`config.mk`:
```
export PLATFORM = ihp-sg13g2
export DESIGN_NAME = branch_predictor
export DESIGN_NICKNAME = d
export VERILOG_FILES = /design/src/rtl/branch_predictor.sv
export SDC_FILE = /design/constraint.sdc
export NUM_CORES = 2
export LEC_CHECK = 0
export CAP_MARGIN = 20
export CORE_UTILIZATION = 40
export DETAILED_ROUTE_END_ITERATION = 6
export DONT_BUFFER_PORTS = 1
export PLACE_DENSITY = 0.61
export RECOVER_POWER = 50
export SLEW_MARGIN = 20
export SYNTH_ARGS = -nofsm -noshare
export SYNTH_HDL_FRONTEND = slang
export SYNTH_SLANG_ARGS = --single-unit
```
`constraint.sdc`:
```
create_clock -name clk -period 2.8 [get_ports clk]
set_input_delay 0.56 -clock clk [delete_from_list [all_inputs] [get_ports clk]]
set_output_delay 0.56 -clock clk [all_outputs]
set_load 0.03 [all_outputs]
```
`src/rtl/branch_predictor.sv`:
```
// branch_predictor: gshare direction predictor (8-bit BHR, 256 x 2-bit PHT)
// plus a 16-entry direct-mapped BTB for the fetch stage.
// Lookup is combinational from the table registers. Resolved-branch updates
// are applied at the clock edge once the post-reset PHT sweep has finished.
// Optional macro BP_BYPASS_EN: forward a same-cycle update into the lookup.
module branch_predictor #(
   parameter int         DBITS                           = 32,
   parameter int         from_updater_to_predictor_WIDTH = 82,
   parameter logic [1:0] PHT_INIT                        = 2'b01
) (
   input  logic                                       clk,
   input  logic                                       reset,
   input  logic                                       fetch_valid,
   input  logic [DBITS-1:0]                           fetch_pc,
   input  logic [from_updater_to_predictor_WIDTH-1:0] from_updater_to_predictor,
   output logic                                       pred_taken,
   output logic [DBITS-1:0]                           pred_pc,
   output logic [7:0]                                 pred_bhr,
   output logic [7:0]                                 pred_pht_index,
   output logic [1:0]                                 pred_pht_entry,
   output logic                                       bp_ready
);

   typedef enum logic {ST_INIT, ST_RUN} state_t;

   state_t      state_q, state_d;
   logic [7:0]  init_idx_q, init_idx_d;
   logic [7:0]  bhr_q, bhr_d;
   logic [15:0] btb_valid_q, btb_valid_d;

   logic [1:0]  pht_q [256];
   logic [25:0] btb_tag_q [16];
   logic [31:0] btb_target_q [16];

   // Update packet fields
   logic        upd_is_branch;
   logic [7:0]  upd_bhr;
   logic [7:0]  upd_pht_index;
   logic [1:0]  upd_pht_entry;
   logic [3:0]  upd_btb_index;
   logic [25:0] upd_btb_tag;
   logic        upd_btb_valid;
   logic [31:0] upd_btb_target;
   logic        upd_fire;

   assign upd_is_branch  = from_updater_to_predictor[81];
   assign upd_bhr        = from_updater_to_predictor[80:73];
   assign upd_pht_index  = from_updater_to_predictor[72:65];
   assign upd_pht_entry  = from_updater_to_predictor[64:63];
   assign upd_btb_index  = from_updater_to_predictor[62:59];
   assign upd_btb_tag    = from_updater_to_predictor[58:33];
   assign upd_btb_valid  = from_updater_to_predictor[32];
   assign upd_btb_target = from_updater_to_predictor[31:0];

   // Updates are only accepted once the tables are initialised
   assign upd_fire = (state_q == ST_RUN) && upd_is_branch;

   // PC word-offset bits never take part in indexing or tagging
   logic unused_pc_bits;
   assign unused_pc_bits = ^fetch_pc[1:0];

   // Table write port and control state
   logic       pht_we;
   logic [7:0] pht_waddr;
   logic [1:0] pht_wdata;
   logic       btb_we;

   // Next-state: init sweep in INIT, resolved-branch updates in RUN
   always_comb begin
      state_d     = state_q;
      init_idx_d  = init_idx_q;
      bhr_d       = bhr_q;
      btb_valid_d = btb_valid_q;
      pht_we      = 1'b0;
      pht_waddr   = upd_pht_index;
      pht_wdata   = upd_pht_entry;
      btb_we      = 1'b0;
      case (state_q)
         ST_INIT: begin
            pht_we     = 1'b1;
            pht_waddr  = init_idx_q;
            pht_wdata  = PHT_INIT;
            init_idx_d = init_idx_q + 8'd1;
            if (init_idx_q == 8'hFF) begin
               state_d = ST_RUN;
            end
         end
         ST_RUN: begin
            if (upd_is_branch) begin
               bhr_d                      = upd_bhr;
               pht_we                     = 1'b1;
               btb_we                     = 1'b1;
               btb_valid_d[upd_btb_index] = upd_btb_valid;
            end
         end
         default: state_d = ST_INIT;
      endcase
   end

   // Control registers: async active-low reset restarts the sweep
   always_ff @(posedge clk or negedge reset) begin
      if (!reset) begin
         state_q     <= ST_INIT;
         init_idx_q  <= 8'd0;
         bhr_q       <= 8'd0;
         btb_valid_q <= 16'd0;
      end else begin
         state_q     <= state_d;
         init_idx_q  <= init_idx_d;
         bhr_q       <= bhr_d;
         btb_valid_q <= btb_valid_d;
      end
   end

   // Table storage: no reset, PHT is filled by the sweep, BTB gated by valid bits
   always_ff @(posedge clk) begin
      if (pht_we) begin
         pht_q[pht_waddr] <= pht_wdata;
      end
      if (btb_we) begin
         btb_tag_q[upd_btb_index]    <= upd_btb_tag;
         btb_target_q[upd_btb_index] <= upd_btb_target;
      end
   end

   logic [7:0]  look_bhr;
   logic [7:0]  look_idx;
   logic [3:0]  look_btb_i;
   logic [1:0]  look_pht;
   logic        look_valid;
   logic [25:0] look_tag;
   logic [31:0] look_target;
   logic        look_hit;
   logic        look_run;

   // Combinational lookup, optionally forwarding a same-cycle update
   always_comb begin
      look_run    = (state_q == ST_RUN);
      look_bhr    = bhr_q;
`ifdef BP_BYPASS_EN
      if (upd_fire) begin
         look_bhr = upd_bhr;
      end
`endif
      look_idx    = fetch_pc[9:2] ^ look_bhr;
      look_btb_i  = fetch_pc[5:2];
      look_pht    = pht_q[look_idx];
      look_valid  = btb_valid_q[look_btb_i];
      look_tag    = btb_tag_q[look_btb_i];
      look_target = btb_target_q[look_btb_i];
`ifdef BP_BYPASS_EN
      if (upd_fire && (upd_pht_index == look_idx)) begin
         look_pht = upd_pht_entry;
      end
      if (upd_fire && (upd_btb_index == look_btb_i)) begin
         look_valid  = upd_btb_valid;
         look_tag    = upd_btb_tag;
         look_target = upd_btb_target;
      end
`endif
      look_hit       = look_valid && (look_tag == fetch_pc[31:6]);
      pred_taken     = look_run && fetch_valid && look_hit && look_pht[1];
      pred_pc        = pred_taken ? DBITS'(look_target) : (fetch_pc + DBITS'(4));
      pred_bhr       = look_bhr;
      pred_pht_index = look_idx;
      pred_pht_entry = look_run ? look_pht : PHT_INIT;
      bp_ready       = look_run;
   end

endmodule

```
Yosys cells after proc, flatten, opt, wreduce, memory -nomap -nowiden:

Memories as Yosys holds them, arrays and structs flattened.
Index checks and enable logic that the tools add are counted.

* input bits: 117
* output and inout port bits: 52
* memories: 3
* register bits after elaboration: 33
* memory bits (writable): 1440
* logic and storage cells: 40

* bitwise logic cells: 2
* reduce and logical (&&, ||, !) cells: 6
* equal/unequal tests: 2
* add/sub/neg operators: 2
* muxes and demuxes: 18
* order comparisons: 3

Memory list
* btb_target_q: words 16, width 32, rd ports 1, clocked after Yosys merged registers in 0, wr ports 1, RTL line 33 `logic [31:0] btb_target_q [16];`
* pht_q: words 256, width 2, rd ports 1, clocked after Yosys merged registers in 0, wr ports 1, RTL line 31 `logic [1:0] pht_q [256];`
* btb_tag_q: words 16, width 26, rd ports 1, clocked after Yosys merged registers in 0, wr ports 1, RTL line 32 `logic [25:0] btb_tag_q [16];`

Operators by type and width (count)
* 32-bit by 3-bit adder with 32-bit output, second input constant: 1
* 32-bit two-way mux: 1
* 26-bit equality test: 1
* 16-bit bitwise mux: 1
* 4-bit by 5-bit less-than comparator with 1-bit output, second input constant: 2
* 1-bit two-way mux: 10
* 8-bit by 1-bit adder with 8-bit output, second input constant: 1
* 8-bit equality test, second input constant: 1
* 8-bit two-way mux: 1
* 8-bit bitwise XOR: 1
* 1-bit logical AND: 5
* 1-bit binary-select mux with 4-bit select: 1
* 1-bit demux with 4-bit select: 1
* 4-bit by 1-bit greater-or-equal comparator with 1-bit output, second input constant: 1
* 2-bit two-way mux: 2
* 1-bit one-hot mux with 2 select lines: 1
* 2-bit AND reduction: 1
* 1-bit NOT: 1

Depth between registers and ports, before layout:

* depth in word-level cells: 6
* depth in mapped cells: 16
* depth with buffers taken out: 10

Worst setup path after synthesis:

Ideal clock, no wire load.

* path type: input-to-output
* start point: input port fetch_pc[3]
* end point: output port pred_pc[24]
* data required time: 2.240 ns
* arrival: 2.365 ns
* buffers on the path: 7
* cell stages on the path: 16
* path slack: -0.125 ns
* cells stage by stage: buf_8 and2_2 buf_8 and4_1 buf_8 and3_2 buf_8 and4_1 buf_2 and3_2 buf_8 and3_2 buf_4 and4_1 xor2_1 mux2_1

* cells in the longest elaborated chain, start to end: 6
* elaborated cells between the ends (all ways): 12
* those cells by class: add/sub: 1; eq/ne: 1; mux: 3; bitwise: 1; reduce/logical: 3; memory: 3

Ends and longest elaborated chain
* start, declared: RTL line 14 `input logic [DBITS-1:0] fetch_pc,`
* branches (longest 5 deep; another with memory read 256 x 2 bit)
* 32-bit two-way mux (*): RTL line 163 `pred_pc = pred_taken ? DBITS'(look_target) : (fetch_pc + DBITS'(4));`
* end, declared: RTL line 17 `output logic [DBITS-1:0] pred_pc,`

Every way passes the cells marked *. The select of a mux whose other input is x is not followed.

Worst setup path after layout:

* start point: input port fetch_pc[3]
* end point: output port pred_pc[3]

Same word-level chain as after synthesis.

==> qor.csv <==
stage,metric,value,unit
synth,yosys_most_used_dff,dfrbpq_1,
floorplan,num_rows,149,
sta,relSlewSlack,65.0,%
pwr,peakVddDrop,6.20,mV
global_routing,grt_pass1_wl,391000,µm
min_path,hold_path_class,in2async,
floorplan,tap_cells,0,
sta,clock.fmax,0.271,GHz
floorplan,start_util,40.3,%
pwr,combPwrFrac,3.1,%
clock_network,clkSinkCount,1473,
sta,rsz0062_at_grt,yes,
synth,synthXorXnorAreaFrac,0.814,%
drt,route.detailed.drc,0,
worst_setup_path,crit_start,fetch_pc[3],
worst_setup_path,crit_end,pred_pc[3],
pwr,swShare,14.9,%
sta,fin_skew,11.7,ps
floorplan,chipHeight,601,µm
outcome,violations,"max-fanout violations, negative setup slack",
clock_network,cts_tree,done,
global_routing,antenna_found_initial,3,
sta,drv_fanout,1,
run,cap_violations,0,
worst_setup_path,worstPathArrival,3120,ps
clock_network,numCtsBuffers,234,
finish,nFillCells,17100,
drt,totalWireLength,278000,µm
worst_setup_path,end_kind,output port,
synth,ys_warn_count,1,
synth,synthTopCellsByCount,"mux2_1 (1,556), dfrbpq_1 (1,473), buf_1 (399)",
place,routabilityCongestion,0.482,
pwr,p_per_area,320,mW/mm²
sta,period_share,132,%
sta,finalSetupViolations,35,
clock_network,clk_path_buf_depth,4,
finish,multi_input_area,0.0509,mm²
global_routing,grtUsageTotal,9.62,%
synth,yosys.cell_types.count,38,
drt,drtPass1Iterations,5,
floorplan,core_area,0.319,mm²
worst_setup_path,cp_data_required_time,2240,ps
place,portBuffers,0,
drt,via_per_inst,6.21,
outcome,status,finished with violations,
worst_setup_path,timing.rr.end,btb_target_q[12][11],
drt,metal3_length,133000,µm
finish,area_delta_synth_final,18.8,%
synth,synthTopCellsByArea,"dfrbpq_1 (56%), mux2_1 (22%), mux4_1 (12%)",
pwr,p_sw,7.27,mW
floorplan,die_x,601,µm
sta,fin_tns_setup,-28800,ps
worst_setup_path,crit_type,in2out,
clock_network,root_buffer,buf_16,
worst_setup_path,crit_fanout,8,
global_routing,grt_pass1_vias,45400,
pwr,pwr-share-seq,57.6,%
drt,wire_per_inst,41.7,µm
synth,yosys.area_share.simple,4.16,%
worst_setup_path,rr_startpoint,bp_ready,
finish,drive_gt1_share,9.22,%
floorplan,dieArea,0.362,mm²
floorplan,ios,169,
drt,drtIter0Drc,1745,
worst_setup_path,rr_worst_depth,8,
clock_network,clk_latency,450,ps
synth,yosysTopAreaCellShare,56.2,%
sta,layout_min_cycle_time,3680,ps
sta,tightest_slew,879,ps
place,dp_hpwl,201000,µm
drt,wl_metal2,141000,µm
synth,synth_area,0.128,mm²
worst_setup_path,r2r_setup_slack,300,ps
global_routing,grt_max_degree,127,
synth,ys_seq_area_share,56.2,%
worst_setup_path,worst_setup_path_start_kind,primary input,
finish,utilization,47.8,%
synth,avgSynthCellArea,26.6,µm²
pwr,p_leak,11400,nW
synth,netlist_instances,4823,
sta,hold_violations,0,
sta,timing.final.ws_setup,-885,ps
drt,dr_wl_metal4,3570,µm
pwr,internal_power,41.5,mW
finish,nets,6755,
pwr,clockPowerShare,39.3,%
drt,antenna_left,0,
synth,muxShareOfSynthArea,33.8,%
pwr,p_total,48.8,mW
synth,synth-compound-area-share,0.779,%
drt,vias,41300,
synth,synth-seq-cells,1473,
synth,yosys.area.top_type,dfrbpq_1,
finish,final-seq-area,0.0722,mm²
clock_network,hold_buffers,0,
synth,synth_comb_area_leader,multiplexers,
synth,yosysMostFrequentCell,mux2_1,
clock_network,cts.htree.levels,5,
sta,drv_slew,0,
clock_network,clkTransAtPathRegs,30,ps
global_routing,overflow,0,
area by class of cell:
| cell class | count | area share, % |
|---|---|---|
| flip-flops and latches | 1473 | 47.3 |
| multi-input cells | 2768 | 33.4 |
| repair buffers | 695 | 5.08 |
| tie cells | 1440 | 6.85 |
| inverters | 26 | 0.121 |
| clock inverters | 1 | 0.00476 |
| diodes | 16 | 0.0571 |
| clock buffers | 242 | 7.20 |
critical path, cell delays in order:
cell	delay [ps]
buf_8	60
buf_2	210
buf_1	190
buf_1	290
mux2_1	220
a22oi_1	160
nor3_1	70
nor4_1	170
nand4_1	140
or4_1	240
nor4_2	230
buf_8	170
buf_16	90
buf_16	70
mux2_2	230
per-stage QoR:
stage / area [µm²] / hold WS, ps / std cells / setup slack [ps]
finish: 152000 / 242 / 6661 / -885
global route: 152000 / 70.8 / 6645 / -1150
CTS: 152000 / 77.2 / 6602 / -1110
detailed placement: 141000 / 308 / 6355 / -2140
global placement: 141000 / 294 / 6354 / -1930
floorplan: 139000 / 297 / 6262 / -59.6
logic make-up after synthesis:
group                     Yosys count
other                               1
and+or+nand+nor                   639
buffers and inverters             581
muxes                            1953
DFF                              1473
xor gates and xnor gates           72
AOI/OAI and AO/OA                 104
power by group through the flow:
stage / registers, mW / logic, mW / clock network, mW
finish: 28.1 / 1.53 / 19.1
global route: 28.1 / 1.64 / 20.0
CTS: 28.1 / 1.49 / 19.3
detailed placement: 28.3 / 1.54 / 0
global placement: 28.3 / 1.49 / 0
floorplan: 28.3 / 1.32 / 0
layout by cell type, fill, tap and decap left out, types with 18 or more instances in the layout:
| cell | count |
|---|---|
| buf_2 | 149 |
| tiehi | 1440 |
| buf_16 | 264 |
| dfrbpq_1 | 1473 |
| buf_1 | 389 |
| xor2_1 | 31 |
| nand2_1 | 212 |
| buf_8 | 67 |
| nor2_1 | 175 |
| nor3_1 | 25 |
| mux2_2 | 33 |
| a21oi_1 | 31 |
| nand3_1 | 48 |
| buf_4 | 68 |
| inv_1 | 18 |
| and2_1 | 40 |
| nand2b_1 | 43 |
| nand4_1 | 24 |
| o21ai_1 | 52 |
| mux2_1 | 1523 |
| mux4_1 | 397 |
| xnor2_1 | 41 |
what timing repair did:
item | 4_1_cts | 5_1_grt
cloned | 2 | 0
setup endpoints to repair | 35 | 43
hold endpoints to repair | 0 | 0
setup buffers | 4 | 4
pin swaps | 13 | 13
resized for setup | 55 | 38
flip-flops by register name (all words and copies together) (netlist names):
name / count
bp_ready: 1
btb_tag_q: 416
btb_target_q: 512
btb_valid_q: 16
init_idx_q: 8
pht_q: 512
pred_bhr: 8
metal layers:
| layer | vias up | part of all wire (%) | track usage (%) |
|---|---|---|---|
| Metal1 | 21300 | - | - |
| Metal2 | 19600 | 51 | 21.6 |
| Metal3 | 449 | 48 | 17.0 |
| Metal4 | 18 | 1.3 | 0.136 |
| Metal5 | - | 0.034 | 0 |
worst min path at each step:
stage / from / end / slack [ps] / depth (start not counted)
after floorplan: btb_tag_q[10][22] / btb_tag_q[10][22] / 300 / 1
after global placement: init_idx_q[4] / init_idx_q[4] / 290 / 1
after detailed placement: btb_tag_q[11][22] / btb_tag_q[11][22] / 310 / 1
after CTS: from_updater_to_predictor[5] / btb_target_q[1][5] / 80 / 1
after global routing: from_updater_to_predictor[5] / btb_target_q[1][5] / 70 / 1
final: reset / btb_valid_q[9] / 240 / 0
Note: power is estimated with default switching activity, not from simulation.
